$ cat config.mk
export PLATFORM = ihp-sg13g2
export DESIGN_NAME = receive_all_flat
export DESIGN_NICKNAME = d
export VERILOG_FILES = /design/src/rtl/receive_all_if.sv /design/src/rtl/receive_all.sv /design/src/flat_wrapper.sv
export SDC_FILE = /design/constraint.sdc
export NUM_CORES = 1
export LEC_CHECK = 0
export BUFFER_PORTS_ARGS = -buffer_cell sg13g2_buf_4
export CORE_MARGIN = 25
export CORE_UTILIZATION = 50
export CTS_CLUSTER_SIZE = 8
export DETAILED_ROUTE_END_ITERATION = 16
export GPL_TIMING_DRIVEN = 0
export PLACE_DENSITY = 0.83
export SYNTH_ARGS = -nofsm -noshare
export SYNTH_HDL_FRONTEND = slang
export SYNTH_SLANG_ARGS = --single-unit
export TNS_END_PERCENT = 5
$ cat constraint.sdc
create_clock -name clk -period 2.95 [get_ports clk]
set_input_delay 0.1475 -clock clk [delete_from_list [all_inputs] [get_ports clk]]
set_output_delay 0.1475 -clock clk [all_outputs]
set_load 0.02 [all_outputs]
$ cat src/rtl/receive_all_if.sv
// rtl/receive_all_if.sv - inter-board pin side and decoded-message side of receive_all
interface receive_all_if;
  logic       Request_in;
  logic [5:0] inter_data_in;
  logic       Ack_out;
  logic       rx_valid;
  logic [3:0] rx_msg_type;
  logic [4:0] rx_block_x;
  logic [2:0] rx_block_y;
  logic [5:0] rx_card;
  logic [2:0] rx_sel_len;
  logic       rx_move_dir;
  logic       interboard_rst_out;
  logic       busy;

  modport master (
    output Request_in, inter_data_in,
    input  Ack_out, rx_valid, rx_msg_type, rx_block_x, rx_block_y, rx_card,
           rx_sel_len, rx_move_dir, interboard_rst_out, busy
  );

  modport slave (
    input  Request_in, inter_data_in,
    output Ack_out, rx_valid, rx_msg_type, rx_block_x, rx_block_y, rx_card,
           rx_sel_len, rx_move_dir, interboard_rst_out, busy
  );
endinterface

$ cat src/rtl/receive_all.sv
// rtl/receive_all.sv - 4-phase Request/Ack receiver assembling six 6-bit transfers into one message
module receive_all #(
  parameter int SETTLE_CYC = 2,
  parameter int RST_DETECT = 16
) (
  input logic       clk,
  input logic       rst,
  receive_all_if.slave bus
);
  typedef enum logic [1:0] {IDLE, SETTLE, ACK} state_t;

  localparam logic [3:0] LP_SETTLE_LAST = 4'(SETTLE_CYC - 1);
  localparam logic [7:0] LP_DET_MAX     = 8'(RST_DETECT);
  localparam logic [7:0] LP_DET_LAST    = 8'(RST_DETECT - 1);

  state_t     r_state, w_state_nxt;
  logic [3:0] r_cnt, w_cnt_nxt;
  logic [2:0] r_field_idx, w_field_idx_nxt;
  logic [7:0] r_det_cnt;
  logic       r_req_s1, r_req_s;
  logic [5:0] r_data_s1, r_data_s;
  logic       w_capture, w_frame_done, w_det_cond, w_det_fire;

  logic [3:0] r_f_msg_type, r_rx_msg_type;
  logic [4:0] r_f_block_x,  r_rx_block_x;
  logic [2:0] r_f_block_y,  r_rx_block_y;
  logic [5:0] r_f_card,     r_rx_card;
  logic [2:0] r_f_sel_len,  r_rx_sel_len;
  logic       r_f_move_dir, r_rx_move_dir;
  logic       r_rx_valid, r_irst;

  // Two-flop synchronizers: nothing downstream looks at the raw pins.
  always_ff @(posedge clk) begin
    if (rst) begin
      r_req_s1  <= 1'b0;
      r_req_s   <= 1'b0;
      r_data_s1 <= '0;
      r_data_s  <= '0;
    end else begin
      r_req_s1  <= bus.Request_in;
      r_req_s   <= r_req_s1;
      r_data_s1 <= bus.inter_data_in;
      r_data_s  <= r_data_s1;
    end
  end

  assign w_det_cond = !r_req_s && (r_data_s == 6'h3F);
  assign w_det_fire = w_det_cond && (r_det_cnt == LP_DET_LAST);

  // Saturating at the limit means a held line yields a single pulse until it lets go.
  always_ff @(posedge clk) begin
    if (rst || !w_det_cond)
      r_det_cnt <= '0;
    else if (r_det_cnt != LP_DET_MAX)
      r_det_cnt <= r_det_cnt + 8'd1;
  end

  always_ff @(posedge clk) begin
    if (rst) begin
      r_state     <= IDLE;
      r_cnt       <= '0;
      r_field_idx <= '0;
    end else begin
      r_state     <= w_state_nxt;
      r_cnt       <= w_cnt_nxt;
      r_field_idx <= w_field_idx_nxt;
    end
  end

  always_comb begin
    w_state_nxt     = r_state;
    w_cnt_nxt       = r_cnt;
    w_field_idx_nxt = r_field_idx;
    w_capture       = 1'b0;
    w_frame_done    = 1'b0;
    case (r_state)
      IDLE: begin
        if (r_req_s) begin
          w_state_nxt = SETTLE;
          w_cnt_nxt   = '0;
        end
      end
      SETTLE: begin
        if (!r_req_s) begin
          w_state_nxt = IDLE;
        end else if (r_cnt == LP_SETTLE_LAST) begin
          w_capture   = 1'b1;
          w_state_nxt = ACK;
        end else begin
          w_cnt_nxt = r_cnt + 4'd1;
        end
      end
      ACK: begin
        if (!r_req_s) begin
          w_state_nxt = IDLE;
          if (r_field_idx == 3'd5) begin
            w_field_idx_nxt = '0;
            w_frame_done    = 1'b1;
          end else begin
            w_field_idx_nxt = r_field_idx + 3'd1;
          end
        end
      end
      default: w_state_nxt = IDLE;
    endcase
    // A peer reset overrides whatever the handshake was doing, including a completing frame.
    if (w_det_fire) begin
      w_state_nxt     = IDLE;
      w_cnt_nxt       = '0;
      w_field_idx_nxt = '0;
      w_capture       = 1'b0;
      w_frame_done    = 1'b0;
    end
  end

  always_ff @(posedge clk) begin
    if (rst) begin
      r_f_msg_type <= '0;
      r_f_block_x  <= '0;
      r_f_block_y  <= '0;
      r_f_card     <= '0;
      r_f_sel_len  <= '0;
      r_f_move_dir <= 1'b0;
    end else if (w_capture) begin
      case (r_field_idx)
        3'd0:    r_f_msg_type <= r_data_s[3:0];
        3'd1:    r_f_block_x  <= r_data_s[4:0];
        3'd2:    r_f_block_y  <= r_data_s[2:0];
        3'd3:    r_f_card     <= r_data_s;
        3'd4:    r_f_sel_len  <= r_data_s[2:0];
        default: r_f_move_dir <= r_data_s[0];
      endcase
    end
  end

  always_ff @(posedge clk) begin
    if (rst) begin
      r_rx_valid    <= 1'b0;
      r_irst        <= 1'b0;
      r_rx_msg_type <= '0;
      r_rx_block_x  <= '0;
      r_rx_block_y  <= '0;
      r_rx_card     <= '0;
      r_rx_sel_len  <= '0;
      r_rx_move_dir <= 1'b0;
    end else begin
      r_rx_valid <= w_frame_done;
      r_irst     <= w_det_fire;
      if (w_det_fire) begin
        r_rx_msg_type <= '0;
        r_rx_block_x  <= '0;
        r_rx_block_y  <= '0;
        r_rx_card     <= '0;
        r_rx_sel_len  <= '0;
        r_rx_move_dir <= 1'b0;
      end else if (w_frame_done) begin
        r_rx_msg_type <= r_f_msg_type;
        r_rx_block_x  <= r_f_block_x;
        r_rx_block_y  <= r_f_block_y;
        r_rx_card     <= r_f_card;
        r_rx_sel_len  <= r_f_sel_len;
        r_rx_move_dir <= r_f_move_dir;
      end
    end
  end

  assign bus.Ack_out            = (r_state == ACK);
  assign bus.busy               = (r_field_idx != 3'd0) || (r_state != IDLE);
  assign bus.rx_valid           = r_rx_valid;
  assign bus.interboard_rst_out = r_irst;
  assign bus.rx_msg_type        = r_rx_msg_type;
  assign bus.rx_block_x         = r_rx_block_x;
  assign bus.rx_block_y         = r_rx_block_y;
  assign bus.rx_card            = r_rx_card;
  assign bus.rx_sel_len         = r_rx_sel_len;
  assign bus.rx_move_dir        = r_rx_move_dir;
endmodule

$ cat src/flat_wrapper.sv
// flat-port wrapper written by rule: the top's interface ports become plain ports
module receive_all_flat 
#(
  parameter int SETTLE_CYC = 2,
  parameter int RST_DETECT = 16
)
  (clk, rst, bus_Request_in, bus_inter_data_in, bus_Ack_out, bus_rx_valid, bus_rx_msg_type, bus_rx_block_x, bus_rx_block_y, bus_rx_card, bus_rx_sel_len, bus_rx_move_dir, bus_interboard_rst_out, bus_busy);
  receive_all_if bus_i ();
  input logic clk;
  input logic rst;
  input wire logic [$bits(bus_i.Request_in)-1:0] bus_Request_in;
  input wire logic [$bits(bus_i.inter_data_in)-1:0] bus_inter_data_in;
  output wire logic [$bits(bus_i.Ack_out)-1:0] bus_Ack_out;
  output wire logic [$bits(bus_i.rx_valid)-1:0] bus_rx_valid;
  output wire logic [$bits(bus_i.rx_msg_type)-1:0] bus_rx_msg_type;
  output wire logic [$bits(bus_i.rx_block_x)-1:0] bus_rx_block_x;
  output wire logic [$bits(bus_i.rx_block_y)-1:0] bus_rx_block_y;
  output wire logic [$bits(bus_i.rx_card)-1:0] bus_rx_card;
  output wire logic [$bits(bus_i.rx_sel_len)-1:0] bus_rx_sel_len;
  output wire logic [$bits(bus_i.rx_move_dir)-1:0] bus_rx_move_dir;
  output wire logic [$bits(bus_i.interboard_rst_out)-1:0] bus_interboard_rst_out;
  output wire logic [$bits(bus_i.busy)-1:0] bus_busy;
  assign bus_i.Request_in = bus_Request_in;
  assign bus_i.inter_data_in = bus_inter_data_in;
  assign bus_Ack_out = bus_i.Ack_out;
  assign bus_rx_valid = bus_i.rx_valid;
  assign bus_rx_msg_type = bus_i.rx_msg_type;
  assign bus_rx_block_x = bus_i.rx_block_x;
  assign bus_rx_block_y = bus_i.rx_block_y;
  assign bus_rx_card = bus_i.rx_card;
  assign bus_rx_sel_len = bus_i.rx_sel_len;
  assign bus_rx_move_dir = bus_i.rx_move_dir;
  assign bus_interboard_rst_out = bus_i.interboard_rst_out;
  assign bus_busy = bus_i.busy;
  receive_all #(.SETTLE_CYC(SETTLE_CYC), .RST_DETECT(RST_DETECT)) u_core (.clk(clk), .rst(rst), .bus(bus_i));
endmodule
==> results.json, run 1 <==
{
  "cell_area_after_synthesis_um2": 6160,
  "final-instance-count-excl-fill": 465,
  "std_cell_rows": 28,
  "regToRegSetupSlack_ps": 1510,
  "critPathKind": "flip-flop to flip-flop",
  "antenna_violating_nets_post_route": 0,
  "crit_cells": 7,
  "max_stage_delay_ps": 230,
  "floorplan.die_area_um2": 25900,
  "grt-ovfl-total": 0,
  "avgRoutedWirePerCell_um": 22.5,
  "reg2reg_from": "u_core.r_state[0]",
  "grt_setup_unrepaired": "false",
  "syn_avg_cell_area_um2": 19.6,
  "remaining_drc_errors": 0,
  "dr.pass1.iters": 4,
  "crit_path_start": "u_core.r_state[0]",
  "io_buffer_count": 33,
  "critPathTopFamily": "buffers and inverters",
  "fin_worst_skew_ps": 3.62,
  "final.hold.worst_slack_ps": 78.4,
  "yosysSeqAreaShare_pct": 61.2,
  "place_inst": 438,
  "hold_class": "input pin to flip-flop",
  "dp_hpwl_mm": 7.54,
  "wl_mm": 10.4,
  "setup_tns_ps": 0,
  "fp.dieH_um": 161,
  "syn2layout_area_growth_pct": 26.9,
  "clk_path_buf_depth": 2,
  "cts_root_buf": "sg13g2_buf_4",
  "finalWorstPathRequiredPeriod_ps": 1440,
  "critPathLaunchType": "flip-flop",
  "dr_vias": 2416,
  "vdd.ir_drop.worst_v": 0.00353,
  "leakage_nw": 291,
  "drt_first_iter_violations": 148,
  "ff2ff_path_depth": 7,
  "clock_tree_from_tritoncts": "built",
  "ys_warn_count": 1,
  "crit_end": "u_core.bus.rx_block_y[1]",
  "place_congestion": 0.493,
  "clk-insertion-delay-late_ps": 330,
  "powerDensity_nw_per_um2": 276,
  "viasPerCell": 5.20,
  "tapcell.inserted": 0,
  "worst-path-max-fanout": 8,
  "die_width_um": 161,
  "worst_r2r_endpoint": "u_core.bus.rx_block_y[1]",
  "grtUsageTotal_pct": 5.80,
  "layout-drive-gt1-share_pct": 14.0,
  "global_route_wire_length_before_repair_mm": 16.9,
  "core_area_um2": 11700,
  "critical_path_s_most_frequent_cell": "sg13g2_buf_1",
  "number_of_antenna_violations_at_the_first_check_in_global_routing": 0,
  "total_power_consumption_of_the_routed_design_mw": 2.15,
  "worst_max_slew_pin_slew_ps": 360,
  "wl_metal3_mm": 4.18,
  "cts_num_sinks": 77,
  "report.final.slew_viol_count": 0,
  "worst_slew_margin_relative_to_its_limit_pct": 85.6,
  "start_util_pct": 52.7,
  "required_arrival_time_at_the_worst_endpoint_ps": 3160,
  "crit_path_cell_trace": "nand2b_1 > nor3_2 > buf_1 > buf_1 > buf_1 > nand2b_1 > a21oi_1",
  "h_tree_levels": 4,
  "synthesis.instances": 315,
  "critPathBufInv": 3,
  "count_of_inserted_antenna_diode_cells": 0,
  "timing.critical_path.to_type": "flip-flop",
  "detailroute.wirelength.metal4_um": 113,
  "setup_viol_count_final": 0,
  "synth_seq_cells": 77,
  "max_freq_mhz": 696,
  "top_library_cells_by_usage_in_the_layout_fill_and_taps_aside": "77 x sg13g2_dfrbpq_1, 77 x sg13g2_tiehi, 42 x sg13g2_nor2b_1",
  "ys_dominant_reg_cell": "sg13g2_dfrbpq_1",
  "io-pin-count": 35,
  "layout_worst_path_cycle_share_pct": 48.7,
  "failed_checks": "fanout limit",
  "cts_inserted_buffers": 17,
  "wl_metal2_mm": 6.14,
  "synth_cell_type_count": 29,
  "cts-resized-gates": 0,
  "status": "finished, violations left",
  "finish.net_count": 473,
  "crit_arrival_ps": 1650,
  "clk_transition_reported_paths_ps": 30,
  "grt_start_max_net_pins": 17,
  "hold_violations": 0,
  "drv.max_cap_violation_count": 0,
  "critical_path.slowest_cell": "sg13g2_dfrbpq_1",
  "max_fanout_violation_count": 1,
  "via_count_of_the_first_global_routing_pass": 2524
}
-- power breakdown --
part / switching [mW] / total (mW) / internal, mW
clock: 0.270 / 0.682 / 0.411
combinational: 0.0297 / 0.0495 / 0.0198
sequential: 0.00248 / 1.42 / 1.42
total: 0.302 / 2.15 / 1.85
-- per-layer routing --
layer | GRT usage (%) | part of all wire [%] | vias up
Metal1 | - | - | 1333
Metal2 | 15.6 | 59 | 1055
Metal3 | 8.39 | 40 | 28
Metal4 | 0 | 1.1 | 0
Metal5 | 0 | 0 | -
-- synth_stat cells (4+ instances only) --
cell type | instances | share of area (%)
sg13g2_a21oi_1 | 31 | 4.6
sg13g2_buf_1 | 9 | 1.1
sg13g2_buf_2 | 5 | 0.74
sg13g2_dfrbpq_1 | 77 | 61
sg13g2_inv_1 | 4 | 0.35
sg13g2_mux2_1 | 19 | 5.6
sg13g2_nand2_1 | 30 | 3.5
sg13g2_nand2b_1 | 28 | 4.1
sg13g2_nand3_1 | 8 | 1.2
sg13g2_nand3b_1 | 4 | 0.82
sg13g2_nor2_1 | 15 | 1.8
sg13g2_nor2b_1 | 42 | 6.2
sg13g2_nor3_1 | 9 | 1.3
sg13g2_o21ai_1 | 4 | 0.59
sg13g2_xor2_1 | 5 | 1.2
-- stage by stage --
step | instance area, um^2 | utilization (%) | setup slack, ps
detailed placement | 7290 | 62.4 | 1530
finish | 7810 | 66.9 | 1510
global route | 7810 | 66.9 | 1400
floorplan | 6710 | - | 1930
global placement | 7190 | 61.5 | 1690
CTS | 7810 | 66.9 | 1520
-- cells by family (layout without fill, tap and decap cells) --
family	Yosys count	in the layout	share of synthesized area [%]
AOI/OAI and AO/OA	36	36	5.36
xor gates and xnor gates	8	8	1.89
buffers and inverters	20	94	2.62
DFF	77	77	61.2
muxes	22	22	6.57
other	1	77	0.118
and+or+nand+nor	151	151	22.2
-- registers in the layout (all words and copies together) (netlist names), 5 cells and up --
register,count
u_core.r_f_block_x,5
u_core.bus.rx_card,6
u_core.r_data_s,6
u_core.r_det_cnt,8
u_core.bus.rx_block_x,5
u_core.r_f_card,6
u_core.r_data_s1,6
-- tightest hold or removal path, cell delays in order --
cell and delay (ps):
sg13g2_buf_2 90, sg13g2_nand2b_1 100, sg13g2_nor2_1 40
-- worst min path at each step --
| stage | start | end | slack, ps | cells after the start |
|---|---|---|---|---|
| after floorplan | bus_inter_data_in[0] | u_core.r_data_s1[0] | 240 | 1 |
| after global placement | u_core.r_data_s1[0] | u_core.r_data_s[0] | 250 | 1 |
| after detailed placement | u_core.r_req_s1 | u_core.r_req_s | 250 | 1 |
| after CTS | rst | u_core.r_det_cnt[5] | 70 | 3 |
| after global routing | rst | u_core.r_det_cnt[5] | 70 | 3 |
| final | rst | u_core.r_det_cnt[5] | 80 | 3 |
-- timing repair --
| item | in CTS | in global routing |
|---|---|---|
| hold buffers | 7 | 0 |
| endpoints found under the setup margin | 0 | 0 |
| setup buffers | 0 | 0 |
| hold endpoints to repair | 7 | 0 |
-- layout make-up --
type | instances | area, um^2
Timing Repair Buffer | 54 | 695
Clock inverter | 3 | 16.3
Fill cell | 529 | 3870
Inverter | 4 | 21.8
Clock buffer | 17 | 392
Buffer | 16 | 140
Multi-Input combinational cell | 217 | 2220
Sequential cell | 77 | 3770
Tie cell | 77 | 559
Note: power is estimated with default switching activity, not from simulation.
==> run 2, diff against run 1 <==
Clock period 2.95 ns to 1.5 ns, I/O delays scaled along.
==> run 2 against run 1 <==
The run still ends with fanout limit unresolved. Routed wire length is essentially flat. Clock skew about the same. Worst hold slack improved by 180 ps. First-iteration DRC count decreased by 4.7%. Combinational power up 100%. Sequential power up 97%. Utilization rose by 0.17 points. Clock-buffer cell count is the same. Clock power up 96%. Final cell count is 0.22% higher. Worst setup slack got worse by 1400 ps. Global-route usage barely moved. Largest power group unchanged. Highest routed layer is now Metal5.
==> results.json, run 2 (synthesis results as in run 1) <==
{
  "hp-start": "u_core.r_data_s1[5]",
  "io-pin-count": 35,
  "powerDensity_nw_per_um2": 541,
  "hold_class": "flip-flop to flip-flop",
  "failed_checks": "fanout limit",
  "worst_r2r_endpoint": "u_core.r_f_sel_len[0]",
  "critical_path.slowest_cell": "sg13g2_nand3_1",
  "fp.dieH_um": 161,
  "dr.pass1.iters": 4,
  "multi_input_area_um2": 2220,
  "wl_mm": 10.4,
  "crit_path_cell_trace": "nand2b_2 > buf_4 > buf_1 > nor4_2 > nand3_1 > mux2_1",
  "reg2reg_from": "u_core.r_req_s",
  "worst-path-max-fanout": 8,
  "h_tree_levels": 4,
  "finalWorstPathRequiredPeriod_ps": 1370,
  "leakage_nw": 290,
  "grt-ovfl-total": 0,
  "status": "finished, violations left",
  "hold_violations": 0,
  "timing.hold.worst_path_depth": 1,
  "grt_start_max_net_pins": 17,
  "required_arrival_time_at_the_worst_endpoint_ps": 1710,
  "place_congestion": 0.493,
  "std_cell_rows": 28,
  "top_library_cells_by_usage_in_the_layout_fill_and_taps_aside": "77 x sg13g2_dfrbpq_1, 77 x sg13g2_tiehi, 42 x sg13g2_nor2b_1",
  "total_power_consumption_of_the_routed_design_mw": 4.24,
  "core_area_um2": 11700,
  "cts_root_buf": "sg13g2_buf_4",
  "clk_transition_reported_paths_ps": 30,
  "vdd.ir_drop.worst_v": 0.00694,
  "start_util_pct": 52.7,
  "cts_num_sinks": 77,
  "cts_inserted_buffers": 17,
  "remaining_drc_errors": 0,
  "final_util_pct": 67.0,
  "clk-insertion-delay-late_ps": 330,
  "n_fill_cell": 531,
  "grtUsageTotal_pct": 5.78,
  "clk_path_buf_depth": 2,
  "grt_setup_unrepaired": "false",
  "clock_tree_from_tritoncts": "built",
  "flip_flop_count_of_the_largest_register_all_copies_and_words_added": 8,
  "critPathKind": "flip-flop to flip-flop",
  "worst_slew_margin_relative_to_its_limit_pct": 85.4,
  "avgRoutedWirePerCell_um": 22.4,
  "syn2layout_area_growth_pct": 27.2,
  "drv.max_cap_violation_count": 0,
  "layout-drive-gt1-share_pct": 14.4,
  "crit_arrival_ps": 1580,
  "report.final.slew_viol_count": 0,
  "dr_vias": 2391,
  "number_of_antenna_violations_at_the_first_check_in_global_routing": 0,
  "floorplan.die_area_um2": 25900,
  "via_count_of_the_first_global_routing_pass": 2539,
  "largest_register": "u_core.r_det_cnt",
  "die_width_um": 161,
  "layout.area.seq_um2": 3770,
  "max_stage_delay_ps": 270,
  "antenna_violating_nets_post_route": 0,
  "final_setup_slack_of_the_worst_path_ps": 130,
  "worst_max_slew_pin_slew_ps": 366,
  "drt_first_iter_violations": 141,
  "dp_hpwl_mm": 7.54,
  "setup_tns_ps": 0,
  "max_freq_mhz": 730,
  "ff2ff_path_depth": 6,
  "regToRegSetupSlack_ps": 130,
  "hold-path-endpoint": "u_core.r_data_s[5]",
  "timing.critical_path.to_type": "flip-flop",
  "fin_worst_skew_ps": 3.84,
  "count_of_inserted_antenna_diode_cells": 0,
  "global_route_wire_length_before_repair_mm": 16.8,
  "critPathLaunchType": "flip-flop",
  "finish.net_count": 474,
  "viasPerCell": 5.13,
  "tapcell.inserted": 0,
  "post-place-ws_ps": 76.0,
  "setup_viol_count_final": 0,
  "final.hold.worst_slack_ps": 261,
  "layout_worst_path_cycle_share_pct": 91.4,
  "max_fanout_violation_count": 1,
  "io_buffer_count": 33
}
[run 2: changes by cell type in the layout (fill, tap and decap cells not counted)]
| cell | previous run | this run |
|---|---|---|
| sg13g2_dlygate4sd3_1 | 7 | 8 |
| sg13g2_buf_1 | 23 | 21 |
| sg13g2_buf_2 | 5 | 7 |
[run 2: area by class of cell]
cell class | instances | share of cell area, %
Buffer | 16 | 1.78
Tie cell | 77 | 7.13
Clock inverter | 3 | 0.208
Inverter | 4 | 0.278
Multi-Input combinational cell | 217 | 28.3
Clock buffer | 17 | 5.00
Timing Repair Buffer | 55 | 9.12
Sequential cell | 77 | 48.1
[run 2: worst max-delay path, delay by kind of cell, from the launching register on]
family                 cells  cell delay [ps]
muxes                      1              190
DFF                        1              260
buffers and inverters      2              230
and+or+nand+nor            3              570
[run 2: worst max path at each step]
stage / slack [ps] / to / depth (start not counted) / startpoint
after floorplan: 480 / u_core.r_f_block_y[0] / 4 / u_core.r_cnt[0]
after CTS: 70 / u_core.bus.rx_card[2] / 7 / u_core.r_state[0]
after global routing: 5 / u_core.r_f_sel_len[0] / 6 / u_core.r_req_s
after detailed placement: 80 / u_core.bus.rx_card[2] / 7 / u_core.r_state[0]
after global placement: 240 / u_core.bus.rx_card[0] / 5 / u_core.r_state[0]
final: 130 / u_core.r_f_sel_len[0] / 6 / u_core.r_req_s
[run 2: power by group]
group	switching, mW	internal, mW
Sequential	0.00480	2.79
Combinational	0.0589	0.0403
Clock	0.531	0.809
Total	0.595	3.64
[run 2: what timing repair did]
| action | in CTS | in global routing |
|---|---|---|
| hold buffers | 8 | 0 |
| setup buffers | 0 | 0 |
| endpoints found under the hold margin | 8 | 0 |
| setup endpoints to repair | 0 | 8 |
| resized for setup | 0 | 2 |
[run 2: stage by stage]
step                std cells  cell area (um^2)
floorplan                 391              6710
global placement          424              7190
detailed placement        438              7290
CTS                       466              7830
global route              466              7830
finish                    466              7830
[run 2: metal layers]
| layer | wire, um | GRT usage [%] | vias up | share of wire (%) |
|---|---|---|---|---|
| Metal1 | - | - | 1334 | - |
| Metal2 | 6210 | 15.6 | 1029 | 59 |
| Metal3 | 4140 | 8.38 | 24 | 40 |
| Metal4 | 84 | 0 | 4 | 0.80 |
| Metal5 | 12 | 0 | - | 0.11 |
==> run 3, diff against run 2 <==
Settings changed: ABC_AREA from default to 1, PLACE_DENSITY 0.83 to 0.82.
==> run 3 against run 2 <==
Worst hold slack worse by 5.3 ps. First-iteration DRC count up 38%. The flow still finishes with violations (fanout limit). Synthesized cell count rose by 23%. Worst setup slack lost 16 ps. Critical endpoint is now u_core.bus.rx_msg_type[1]. Power barely moved.
==> results.json, run 3 <==
{
  "status": "finished, violations left",
  "failed_checks": "fanout limit",
  "cell_area_after_synthesis_um2": 6450,
  "cts_inserted_buffers": 17,
  "hold_violations": 0,
  "crit_end": "u_core.bus.rx_msg_type[1]",
  "tapcell.inserted": 0,
  "drv.max_cap_violation_count": 0,
  "h_tree_levels": 4,
  "floorplan.die_area_um2": 26800,
  "dr.max_layer_used": "Metal4",
  "grtUsageTotal_pct": 5.67,
  "syn2layout_area_growth_pct": 28.1,
  "cts_root_buf": "sg13g2_buf_4",
  "viasPerCell": 5.10,
  "crit_arrival_ps": 1610,
  "finalWorstPathRequiredPeriod_ps": 1390,
  "ff2ff_path_depth": 11,
  "max_fanout_violation_count": 1,
  "hold_class": "flip-flop to flip-flop",
  "report.final.slew_viol_count": 0,
  "detailroute.wirelength.metal4_um": 403,
  "fin_worst_skew_ps": 4.81,
  "layout-drive-gt1-share_pct": 15.8,
  "worst_slew_margin_relative_to_its_limit_pct": 87.8,
  "top_library_cells_by_usage_in_the_layout_fill_and_taps_aside": "77 x sg13g2_dfrbpq_1, 77 x sg13g2_tiehi, 60 x sg13g2_nor2_1",
  "synth_top_cells_by_count": "77 x sg13g2_dfrbpq_1, 60 x sg13g2_nor2_1, 48 x sg13g2_nand2_1",
  "core_area_um2": 12400,
  "worst_r2r_endpoint": "u_core.bus.rx_msg_type[1]",
  "io-pin-count": 35,
  "layout_worst_path_cycle_share_pct": 92.4,
  "global_route_wire_length_before_repair_mm": 17.0,
  "wl_metal2_mm": 5.62,
  "dp_hpwl_mm": 8.04,
  "grt_setup_unrepaired": "true",
  "setup_viol_count_final": 0,
  "yosysSeqAreaShare_pct": 58.5,
  "avgRoutedWirePerCell_um": 19.0,
  "yosysTopAreaCell": "sg13g2_dfrbpq_1",
  "synthesis.instances": 388,
  "timing.critical_path.to_type": "flip-flop",
  "remaining_drc_errors": 0,
  "ys_dominant_reg_cell": "sg13g2_dfrbpq_1",
  "powerDensity_nw_per_um2": 513,
  "final-instance-count-excl-fill": 549,
  "synth_seq_cells": 77,
  "start_util_pct": 52.2,
  "grt-ovfl-total": 0,
  "cts_num_sinks": 77,
  "regToRegSetupSlack_ps": 110,
  "leakage_nw": 311,
  "synth_top_area_share_pct": 58.5,
  "drt_first_iter_violations": 195,
  "ys_warn_count": 1,
  "postCtsSetupBuffers": 0,
  "synth_area_leaders": "sg13g2_dfrbpq_1 58%, sg13g2_nor2_1 6.7%, sg13g2_a21oi_1 6.6%",
  "clk_transition_reported_paths_ps": 30,
  "crit_path_start": "u_core.r_det_cnt[0]",
  "clock_tree_from_tritoncts": "built",
  "io_buffer_count": 33,
  "worst-path-max-fanout": 8,
  "critPathLaunchType": "flip-flop",
  "dr.pass1.iters": 4,
  "place_congestion": 0.512,
  "final_util_pct": 66.8,
  "place_inst": 517,
  "wl_metal3_mm": 4.43,
  "clk_path_buf_depth": 2,
  "clk-insertion-delay-late_ps": 330,
  "n_fill_cell": 594,
  "synth_cell_type_count": 23,
  "std_cell_rows": 29,
  "max_freq_mhz": 721,
  "via_count_of_the_first_global_routing_pass": 2772,
  "total_power_consumption_of_the_routed_design_mw": 4.24,
  "critPathKind": "flip-flop to flip-flop",
  "count_of_inserted_antenna_diode_cells": 0,
  "reg2reg_from": "u_core.r_det_cnt[0]",
  "final.hold.worst_slack_ps": 256,
  "dr_vias": 2798,
  "yosys.cell_count.top_type": "sg13g2_dfrbpq_1",
  "vdd.ir_drop.worst_v": 0.00963,
  "antenna_violating_nets_post_route": 0,
  "largest_register": "u_core.r_det_cnt",
  "required_arrival_time_at_the_worst_endpoint_ps": 1720,
  "syn_avg_cell_area_um2": 16.6,
  "hp-start": "u_core.r_data_s1[5]",
  "number_of_antenna_violations_at_the_first_check_in_global_routing": 0,
  "flip_flop_count_of_the_largest_register_all_copies_and_words_added": 8,
  "grt_start_max_net_pins": 17,
  "worst_max_slew_pin_slew_ps": 305,
  "fp.dieH_um": 164,
  "finish.net_count": 557,
  "wl_mm": 10.5,
  "die_width_um": 164
}
==> run 3: cell families after synthesis <==
| group | after synthesis | share of synthesized area [%] |
|---|---|---|
| flops | 77 | 58.5 |
| other cells | 1 | 0.112 |
| simple gates | 188 | 23.8 |
| xor+xnor | 1 | 0.225 |
| compound gates | 66 | 9.31 |
| buf+inv | 55 | 8.04 |
==> run 3: repair_timing <==
action / in CTS / in global routing
gates resized for setup: 3 / 9
endpoints found under the hold margin: 8 / 0
hold buffers: 12 / 0
setup endpoints to repair: 21 / 29
==> run 3: area by class of cell <==
| type | instances | area, um^2 | area share [%] |
|---|---|---|---|
| buffer | 18 | 305 | 3.69 |
| clock buffer | 17 | 392 | 4.74 |
| clock inverter | 3 | 16.3 | 0.198 |
| inverter | 37 | 214 | 2.59 |
| multi-input combinational | 255 | 2170 | 26.2 |
| sequential | 77 | 3770 | 45.7 |
| tie | 77 | 559 | 6.76 |
| timing repair buffer | 65 | 836 | 10.1 |
==> run 3: critical path, cell delays in order, from the launching register on <==
cell	delay, ps
sg13g2_dfrbpq_1	210
sg13g2_nand2_1	100
sg13g2_nor2b_2	80
sg13g2_nand2_1	120
sg13g2_nor2_1	90
sg13g2_nand2_1	80
sg13g2_buf_8	90
sg13g2_buf_2	130
sg13g2_buf_8	100
sg13g2_buf_2	120
sg13g2_a21oi_1	100
sg13g2_nor2_1	40
==> run 3: per-layer routing <==
metal   GRT usage (%)  vias to the layer above
Metal4          0.257                        0
Metal3           8.73                       64
Metal1              -                     1559
Metal5              0                        -
Metal2           14.4                     1175
==> run 3: stage by stage <==
step	cell area, um^2	TNS, ps	setup slack (ps)
2_1_floorplan	7000	0	523
3_3_place_gp	7480	0	396
3_5_place_dp	7630	-1500	-98.5
4_1_cts	8240	0	42.0
5_1_grt	8260	-44.4	-15.5
6_report	8260	0	113
==> run 3: how the worst min path moves through the flow <==
stage                                to  slack (ps)  cells past startpoint
global route        u_core.r_data_s1[4]         250                      3
detailed placement  u_core.r_data_s1[4]         230                      2
CTS                 u_core.r_data_s1[4]         260                      3
finish               u_core.r_data_s[5]         260                      1
floorplan           u_core.r_data_s1[0]         170                      1
global placement        u_core.r_req_s1         230                      2
==> run 3: power by group <==
group	total, mW	switching [mW]	internal, mW
registers	2.80	0.00873	2.79
clock network	1.33	0.517	0.809
logic	0.112	0.0603	0.0519
